`src/rtl/mem_arbiter.sv`:
```
// Round-robin arbiter for the shared data-memory port. Grants are registered.
// Only the current owner's live request opens the memory-side strobes.
module mem_arbiter #(
  parameter int NUM_M     = 3,
  parameter int MAX_BURST = 16
) (
  input  logic                clk,
  input  logic                rst_n,
  input  logic [NUM_M-1:0]    m_req_i,
  input  logic [NUM_M-1:0]    m_we_i,
  input  logic [NUM_M*32-1:0] m_addr_i,
  input  logic [NUM_M*32-1:0] m_wdata_i,
  output logic [NUM_M-1:0]    m_gnt_o,
  output logic [31:0]         m_rdata_o,
  output logic                s_we_o,
  output logic [31:0]         s_waddr_o,
  output logic [31:0]         s_wdata_o,
  output logic [31:0]         s_raddr_o,
  input  logic [31:0]         s_rdata_i,
  output logic                hold_o
);

  localparam int IW = (NUM_M > 1) ? $clog2(NUM_M) : 1;

  typedef enum logic {IDLE, OWN} state_t;

  state_t        state, state_n;
  logic [IW-1:0] owner, owner_n;
  logic [IW-1:0] last, last_n;
  logic [IW-1:0] winner;
  logic [8:0]    burst_cnt, burst_cnt_n;
  logic          win_found;
  logic          any_req;
  logic          others_req;
  logic          burst_full;
  logic          xfer;

  // The most recent owner is scanned last, so it has the lowest priority.
  always_comb begin
    win_found = 1'b0;
    winner    = '0;
    for (int k = 1; k <= NUM_M; k++) begin
      if (!win_found && m_req_i[(int'(last) + k) % NUM_M]) begin
        win_found = 1'b1;
        winner    = IW'((int'(last) + k) % NUM_M);
      end
    end
  end

  assign any_req    = |m_req_i;
  assign others_req = |(m_req_i & ~m_gnt_o);
  assign burst_full = (burst_cnt == 9'(MAX_BURST));

  always_comb begin
    state_n     = state;
    owner_n     = owner;
    last_n      = last;
    burst_cnt_n = burst_cnt;
    unique case (state)
      IDLE: begin
        if (any_req) begin
          state_n     = OWN;
          owner_n     = winner;
          last_n      = winner;
          burst_cnt_n = 9'd1;
        end
      end
      OWN: begin
        if (!m_req_i[owner]) begin
          if (win_found) begin
            owner_n     = winner;
            last_n      = winner;
            burst_cnt_n = 9'd1;
          end else begin
            state_n = IDLE;
          end
        end else if (burst_full && others_req) begin
          owner_n     = winner;
          last_n      = winner;
          burst_cnt_n = 9'd1;
        end else if (!burst_full) begin
          burst_cnt_n = burst_cnt + 9'd1;
        end
      end
      default: state_n = IDLE;
    endcase
  end

  // Reset puts last at the top index so master 0 wins the first arbitration.
  always_ff @(posedge clk) begin
    if (!rst_n) begin
      state     <= IDLE;
      owner     <= '0;
      last      <= IW'(NUM_M - 1);
      burst_cnt <= '0;
    end else begin
      state     <= state_n;
      owner     <= owner_n;
      last      <= last_n;
      burst_cnt <= burst_cnt_n;
    end
  end

  assign m_gnt_o = (state == OWN) ? (NUM_M'(1) << owner) : '0;
  assign xfer    = (state == OWN) && m_req_i[owner];

  assign s_we_o    = xfer && m_we_i[owner];
  assign s_waddr_o = xfer ? m_addr_i[32*int'(owner) +: 32] : 32'd0;
  assign s_raddr_o = xfer ? m_addr_i[32*int'(owner) +: 32] : 32'd0;
  assign s_wdata_o = xfer ? m_wdata_i[32*int'(owner) +: 32] : 32'd0;
  assign m_rdata_o = s_rdata_i;
  assign hold_o    = m_req_i[0] & ~m_gnt_o[0];

endmodule

```
`config.mk`:
```
export PLATFORM = asap7
export DESIGN_NAME = mem_arbiter
export DESIGN_NICKNAME = d
export VERILOG_FILES = /design/src/rtl/mem_arbiter.sv
export SDC_FILE = /design/constraint.sdc
export NUM_CORES = 1
export LEC_CHECK = 0
export BUFFER_PORTS_ARGS = -buffer_cell BUFx2_ASAP7_75t_R
export CAP_MARGIN = 20
export CELL_PAD_IN_SITES_DETAIL_PLACEMENT = 1
export CELL_PAD_IN_SITES_GLOBAL_PLACEMENT = 2
export CORE_AREA = 1 1 17.9 18.1
export CORNER = WC
export DETAILED_ROUTE_END_ITERATION = 7
export DIE_AREA = 0 0 18.9 19.1
export PLACE_DENSITY_LB_ADDON = 0.25
export SYNTH_ARGS = -nofsm -noshare
export SYNTH_HDL_FRONTEND = slang
export SYNTH_SLANG_ARGS = --single-unit
```
`constraint.sdc`:
```
# times in ps, capacitances in fF
create_clock -name clk -period 434 [get_ports clk]
set_input_delay 86.8 -clock clk [delete_from_list [all_inputs] [get_ports clk]]
set_output_delay 86.8 -clock clk [all_outputs]
set_load 2 [all_outputs]
```
[Word level (Yosys, flattened, before mapping)]
Cells that the tools add are included.
Cells by class
  $add $sub $neg: 4
  divide/modulo/power cells: 3
  order comparisons: 4
  eq/ne operators: 5
  shift-type cells: 3
  mux-type cells: 37
  bitwise operators: 5
  reduce and logical (&&, ||, !) cells: 11
Operators by type and width (count)
  $shiftx 96x8->32: 2
  $lt 32x4->1 const B: 3
  $mod 32x3->32 const B: 3
  $mux 32: 2
  $mux 9: 5
  $pmux 9 s2: 1
  $mux 1: 14
  $mux 2: 7
  $bmux 1 s2: 5
  $add 9x1->9 const B: 1
  $eq 9x5->1 const B: 1
  $add 2x2->3 const B: 2
  $reduce_and 3->1: 2
  $reduce_or 3->1: 2
  $logic_and 1x1->1: 5
  $ne 4x3->1 const B: 1
  $pmux 2 s2: 1
  $add 2x1->3 const B: 1
  $and 3x3->3: 1
  $lt 2x3->1 const B: 1
  $mux 3: 1
  $ne 3x1->1 const B: 1
  $ne 3x2->1 const B: 1
  $not 3->3: 1
  6 further kinds: 8
Storage, ports and cells
  bits in registers: 14
  bits of input ports: 232
  output and inout port bits: 133
  word-level logic and storage cells: 76

[Longest topological paths before layout]
Gate-level depths: netlist of the first run.
  word-level depth: 15
  mapped depth: 8
  depth with buffers taken out: 6

[Least setup slack after synthesis of the first run]
No wires, ideal clock.
  path kind: register to output
  from: register owner[1]
  to: output s_waddr_o[22]
  arrival: 398.9 ps
  data required time: 347.2 ps
  path slack: -51.7 ps
  stages on the path, launching flop included: 9
  buffers on the path: 4
  cell sequence: DFFHQNx1 BUFx6f AND2x4 AO21x1 OA211x2 BUFx2 BUFx2 AND2x2 BUFx2
Between the ends
  longest elaborated chain between the ends: 4
  elaborated cells between the ends (all ways): 5
  classes of those cells: shift (1); mux (3); reduce/logical (1)
RTL lines
  from (decl): RTL line 28  | logic [IW-1:0] owner, owner_n;
  from (signal assigned): RTL line 98  | owner <= owner_n;
  parallel branches: the longest is 3 deep, another holds $shiftx 96x8->32
  $mux 32 *
  to (decl): RTL line 16  | output logic [31:0] s_waddr_o,
Mark *: on every way between the ends. The select of a mux whose other input is x is not followed.

[Worst setup path after layout of the first run]
  from: register owner[1]
  to: output s_waddr_o[0]
Between the ends
  longest elaborated chain between the ends: 4
  elaborated cells between the ends (all ways): 5
  classes of those cells: shift (1); mux (3); reduce/logical (1)
RTL lines
  parallel branches: the longest is 3 deep, another holds $shiftx 96x8->32
  $mux 32 *: RTL line 108  | assign s_waddr_o = xfer ? m_addr_i[32*int'(owner) +: 32] : 32'd0;
Marks and branches as above.

==> flow_summary.json, run 1 <==
{
  "status": "finished, violations left",
  "violations": "setup timing",
  "worst_slack_ps": -125,
  "crit_arrival_ps": 473,
  "area_growth_pct": 67.0,
  "critPathLaunchType": "flip-flop",
  "synth_comb_area_leader": "compound AO/OA/AOI/OAI gates",
  "hold_viol": 0,
  "htree_levels": 1,
  "preCtsSetupSlack_ps": -73.9,
  "power.switching_uw": 72.5,
  "clkTransAtPathRegs_ps": 28,
  "yosys_warnings": 1,
  "grt_pass1_vias": 5326,
  "stdcell_count": 853,
  "synth_cell_types": 26,
  "slowest_delay_ps": 127,
  "synth_area_leaders": "AND2x2 (26%), AO22x1 (19%), BUFx2 (16%)",
  "relSlewSlack_pct": 71.1,
  "worst_pin_slew_ps": 92.6,
  "finClkSkew_ps": 2.98,
  "syn_area_um2": 45.1,
  "min_period_ps": 559,
  "io_pins": 365,
  "final_nets": 960,
  "combPwrFrac_pct": 75.6,
  "yosysTopAreaCellShare_pct": 26.4,
  "fin_util_pct": 26.3,
  "syn_avg_cell_area_um2": 0.0973,
  "cts_sinks": 13,
  "ys_seq_area_share_pct": 8.40,
  "fin_crit_sh_pct": 129,
  "clock_latency_ps": 71,
  "switching_share_pct": 34.4,
  "peakVddDrop_mv": 0.744,
  "synthSimpleGateAreaFrac_pct": 35.0,
  "core_area_um2": 287,
  "via_per_inst": 6.47,
  "drv_cap": 0,
  "ctsHoldBuffers": 0,
  "critPathMaxFanout": 10,
  "initial_core_util_pct": 15.8,
  "synth-seq-cells": 13,
  "synthXorXnorAreaFrac_pct": 0.711,
  "port_buffers": 300,
  "grt_use_total_pct": 6.70,
  "route.detailed.drc": 0,
  "pwr-share-seq_pct": 14.3,
  "syn_nets": 696,
  "clk_path_buf_depth": 2,
  "synthTopCellsByCount": "AND2x2 (136), BUFx2 (102), AO21x1 (70)",
  "internal_power_uw": 137,
  "clkPwrFrac_pct": 10.1,
  "grt_max_degree": 32,
  "cts_buffers": 3,
  "antenna_cells": 0,
  "required_ps": 347,
  "yosysMostFrequentCell": "AND2x2",
  "power_density_mw_per_mm2": 2800,
  "first_pass_iters": 4,
  "post-place-cells": 829,
  "die_h_um": 19.1,
  "dpl_cell_area_um2": 67.6,
  "crit_chain": "AND2x4 -> AO21x1 -> OA211x2 -> BUFx3 -> BUFx6f -> AND2x2 -> BUFx2",
  "slew_violations": 0,
  "final_layout_size_suffix_gt1_share_pct": 72.6,
  "final_area_um2": 75.4,
  "cts_tree": "built",
  "synth-adder-area-share_pct": 0,
  "synthArstFlopShare_pct": 0,
  "leakage_uw": 1.23,
  "dieArea_um2": 361,
  "setup_viol": 111,
  "synth_compound_area_share_pct": 37.2,
  "postRouteAntennaNets": 0,
  "end_kind": "output port",
  "rsz0062_at_grt": "true",
  "fp-row-count": 63,
  "path_class": "flip-flop to output port",
  "synth_top_flop_cell": "DFFHQNx1",
  "gp_congestion": 0.567,
  "grt_pass1_wl_mm": 3.02,
  "synth_top_cell_by_area": "AND2x2",
  "wl_mm": 2.21,
  "power_uw": 211,
  "dp_hpwl_mm": 1.76,
  "timing.fmax_mhz": 1790,
  "overflow": 0,
  "cts-root-buf": "BUFx4",
  "wire_per_inst_um": 2.59,
  "min-delay-path-class": "input port to flip-flop",
  "via_count": 5518,
  "syn_inst": 464,
  "critPathSlowestCell": "DFFHQNx3",
  "die-width_um": 18.9,
  "first_iter_violations": 91
}
-- layer usage --
layer  GRT usage [%]  routed length, um  vias up
M6             0.224                  6        0
M4              1.84                169      259
M2              14.6                855     2748
M7                 0                  0        -
M1                 -                  -     2064
M5              4.97                286       20
M3              11.6                896      427
-- layout make-up --
class / count / area, um^2
Multi-Input combinational cell: 334 / 34.5
Tap cell: 126 / 3.67
Sequential cell: 13 / 3.83
Timing Repair Buffer: 364 / 32.4
Fill cell: 1667 / 211
Clock buffer: 4 / 0.379
Inverter: 12 / 0.642
-- registers in the layout, indices dropped and copies added (netlist names) --
name / cells
owner: 2
last: 1
state: 1
burst_cnt: 9
-- cells by family after synthesis --
kind of cell / count (synthesis)
xor+xnor: 2
compound gates: 154
buf+inv: 117
flops: 13
simple gates: 178
-- per-stage QoR --
step | hold slack (ps) | setup TNS [ps]
floorplan | 83.6 | -315
global placement | 89.6 | -5483
detailed placement | 90.7 | -5769
CTS | 58.9 | -12763
global route | 60.0 | -13632
finish | 60.1 | -12262
-- worst max-delay path, delay by kind of cell (launching register included) --
kind	cells	cell delay (ps)
compound gates	2	90
buf+inv	3	105
simple gates	2	78
flops	1	127
-- final timing paths --
check,from,to,slack (ps),depth (start not counted)
worst max-delay path,owner[1]$_SDFFE_PN0P_,s_waddr_o[0],-125,7
worst max register to register,owner[1]$_SDFFE_PN0P_,burst_cnt[7]$_SDFFE_PN0P_,-84,11
worst min register to register,burst_cnt[7]$_SDFFE_PN0P_,burst_cnt[7]$_SDFFE_PN0P_,90,1
worst min-delay path,rst_n,owner[1]$_SDFFE_PN0P_,60,2
-- power groups by stage --
| stage | registers [uW] | logic, uW | clock network (uW) |
|---|---|---|---|
| final | 30.2 | 159 | 21.3 |
| after global routing | 30.3 | 167 | 22.7 |
| after CTS | 30.3 | 143 | 21.5 |
| after detailed placement | 31.1 | 138 | 0 |
| after global placement | 31.1 | 137 | 0 |
| after floorplan | 31.0 | 96.9 | 0 |
-- placed cells by master (no fill, tap or decap), types with 2 or more instances in the layout --
cell | Yosys | final
BUFx2 | 102 | 275
AO32x1 | 3 | 3
OR3x1 | 8 | 8
AND2x4 | 1 | 27
NAND2x1 | 6 | 6
OA21x2 | 9 | 9
NOR2x1 | 9 | 9
BUFx4f | 0 | 6
OR4x1 | 2 | 2
AO21x1 | 70 | 70
AOI21x1 | 2 | 2
AND3x1 | 9 | 8
INVx1 | 10 | 10
BUFx4 | 0 | 3
BUFx3 | 0 | 33
AND4x1 | 4 | 4
OA211x2 | 3 | 3
BUFx12f | 0 | 12
BUFx6f | 3 | 38
DFFHQNx1 | 13 | 11
AO22x1 | 65 | 64
AND2x2 | 136 | 110
-- timing repair --
action                     CTS  global route
pin swaps                    4            18
setup endpoints to repair  111           113
gates resized for setup     34           129
setup buffers                5             7
cloned                       3             7
Power figures use the tool's default switching activity.
==> run 2, diff against run 1 <==
Settings changed: CORE_AREA 1 1 17.9 18.1 to 1 1 16.2 16.4, DIE_AREA 0 0 18.9 19.1 to 0 0 17.2 17.4.
Clock period 434 ps to 707 ps, I/O delays scaled along.
==> flow_summary.json, run 2 (same netlist as run 1, synthesis figures left out) <==
{
  "die-width_um": 17.2,
  "critPathLaunchType": "flip-flop",
  "clkTransAtPathRegs_ps": 25,
  "cts_setup_buffers": 0,
  "worst_pin_slew_ps": 243,
  "reg2reg_depth": 7,
  "crit_arrival_ps": 530,
  "core_area_um2": 229,
  "via_count": 5028,
  "final_common_cell": "BUFx2",
  "path_class": "flip-flop to output port",
  "critPathSlowestCell": "DFFHQNx3",
  "wire_per_inst_um": 2.44,
  "route.detailed.drc": 0,
  "clkPwrFrac_pct": 11.5,
  "htree_levels": 1,
  "cts-root-buf": "BUFx4",
  "area_growth_pct": 41.0,
  "dpl_cell_area_um2": 63.2,
  "path_delay_family": "flip-flops",
  "finClkSkew_ps": 2.95,
  "post-place-cells": 779,
  "power.switching_uw": 38.2,
  "clk_path_buf_depth": 2,
  "grt_use_total_pct": 7.30,
  "top_register": "burst_cnt",
  "critPathMaxFanout": 37,
  "antenna_cells": 0,
  "initial_core_util_pct": 19.7,
  "min_from": "burst_cnt[7]$_SDFFE_PN0P_",
  "min_path_cells": 1,
  "cts_tree": "built",
  "crit_chain": "BUFx2 -> AND2x2 -> AO21x1 -> AO22x1 -> AND2x2 -> BUFx2",
  "internal_power_uw": 69.8,
  "fin_crit_sh_pct": 94.9,
  "min_period_ps": 671,
  "rsz0062_at_grt": "false",
  "drv_cap": 0,
  "setup_viol": 0,
  "hold_viol": 0,
  "overflow": 0,
  "power_uw": 109,
  "pwr-share-seq_pct": 17.4,
  "grt_pass1_wl_mm": 2.81,
  "top_regs": "burst_cnt (9), owner (2)",
  "leakage_uw": 0.840,
  "grt_max_degree": 68,
  "die_h_um": 17.4,
  "first_iter_violations": 60,
  "switching_share_pct": 35.1,
  "ctsHoldBuffers": 0,
  "status": "complete, no violations",
  "power_density_mw_per_mm2": 1710,
  "io_pins": 365,
  "combPwrFrac_pct": 71.2,
  "reg2reg_from": "owner[1]$_SDFFE_PN0P_",
  "slowest_delay_ps": 141,
  "stdcell_count": 783,
  "fp-row-count": 56,
  "port_buffers": 300,
  "min_to": "burst_cnt[7]$_SDFFE_PN0P_",
  "min-delay-path-class": "flip-flop to flip-flop",
  "cts_resized": 0,
  "final_area_um2": 63.6,
  "wl_mm": 1.91,
  "timing.fmax_mhz": 1490,
  "via_per_inst": 6.42,
  "slew_violations": 0,
  "dp_hpwl_mm": 1.59,
  "gp_congestion": 0.576,
  "fin_tns_setup_ps": 0,
  "relSlewSlack_pct": 23.9,
  "cts_buffers": 3,
  "cts_sinks": 13,
  "first_pass_iters": 3,
  "critical_path_buf_inv_count": 2,
  "end_kind": "output port",
  "reg2reg_to": "burst_cnt[5]$_SDFFE_PN0P_",
  "dieArea_um2": 299,
  "final_nets": 904,
  "postRouteAntennaNets": 0,
  "rrSetupSlack_ps": 152,
  "largest_reg_flops": 9,
  "final_layout_size_suffix_gt1_share_pct": 70.0,
  "clock_latency_ps": 69,
  "required_ps": 566,
  "peakVddDrop_mv": 0.453,
  "grt_pass1_vias": 5087,
  "final_cell_mix": "BUFx2 (305), AND2x2 (136), AO21x1 (70)"
}
==> run 2: cell count changes in the layout (fill, tap and decap cells not counted), moves of 6 or more <==
cell     before  now
BUFx12f      12    0
BUFx2       275  305
AND2x4       27    1
BUFx3        33    1
BUFx4f        6    0
AND2x2      110  136
BUFx6f       38    2
==> run 2: worst max path at each step <==
stage / cells after the start / from / end / slack (ps)
2_1_floorplan: 7 / m_req_i[0] / s_waddr_o[22] / 143
3_3_place_gp: 7 / m_req_i[0] / s_raddr_o[27] / 105
3_5_place_dp: 7 / m_req_i[0] / s_raddr_o[9] / 95
4_1_cts: 6 / owner[1]$_SDFFE_PN0P_ / s_raddr_o[27] / 35
5_1_grt: 6 / owner[1]$_SDFFE_PN0P_ / s_waddr_o[31] / 11
6_report: 6 / owner[1]$_SDFFE_PN0P_ / s_raddr_o[1] / 36
==> run 2: routing by layer <==
| metal | vias to the layer above | track usage [%] | share of wire [%] | routed length, um |
|---|---|---|---|---|
| M2 | 2413 | 15.1 | 36 | 696 |
| M1 | 1952 | - | - | - |
| M4 | 263 | 2.40 | 8.7 | 167 |
| M5 | 16 | 5.88 | 15 | 284 |
| M6 | 0 | 0.187 | 0.10 | 2 |
| M7 | - | 0 | 0 | 0 |
| M3 | 384 | 12.8 | 40 | 761 |
==> run 2: through the flow <==
step / utilization [%] / setup slack, ps / hold slack, ps
floorplan: - / 143 / 83.6
global placement: 27.6 / 105 / 91.2
detailed placement: 27.6 / 95.2 / 89.0
CTS: 27.7 / 34.6 / 89.7
global route: 27.7 / 11.4 / 95.8
finish: 27.7 / 35.8 / 89.8
==> run 2: cell type report <==
cell class / instances / area (um^2)
tap: 112 / 3.27
inverter: 12 / 0.569
multi-input combinational: 334 / 32.9
fill: 1450 / 166
clock buffer: 4 / 0.379
timing repair buffer: 308 / 22.7
sequential: 13 / 3.83
==> run 2: power by group through the flow <==
stage / clock, uW / combinational (uW) / sequential (uW)
after global placement: 0 / 78.3 / 19.5
after detailed placement: 0 / 78.4 / 19.5
after global routing: 13.5 / 81.7 / 18.9
final: 12.5 / 77.5 / 18.9
after floorplan: 0 / 56.5 / 19.0
after CTS: 12.9 / 78.6 / 18.9
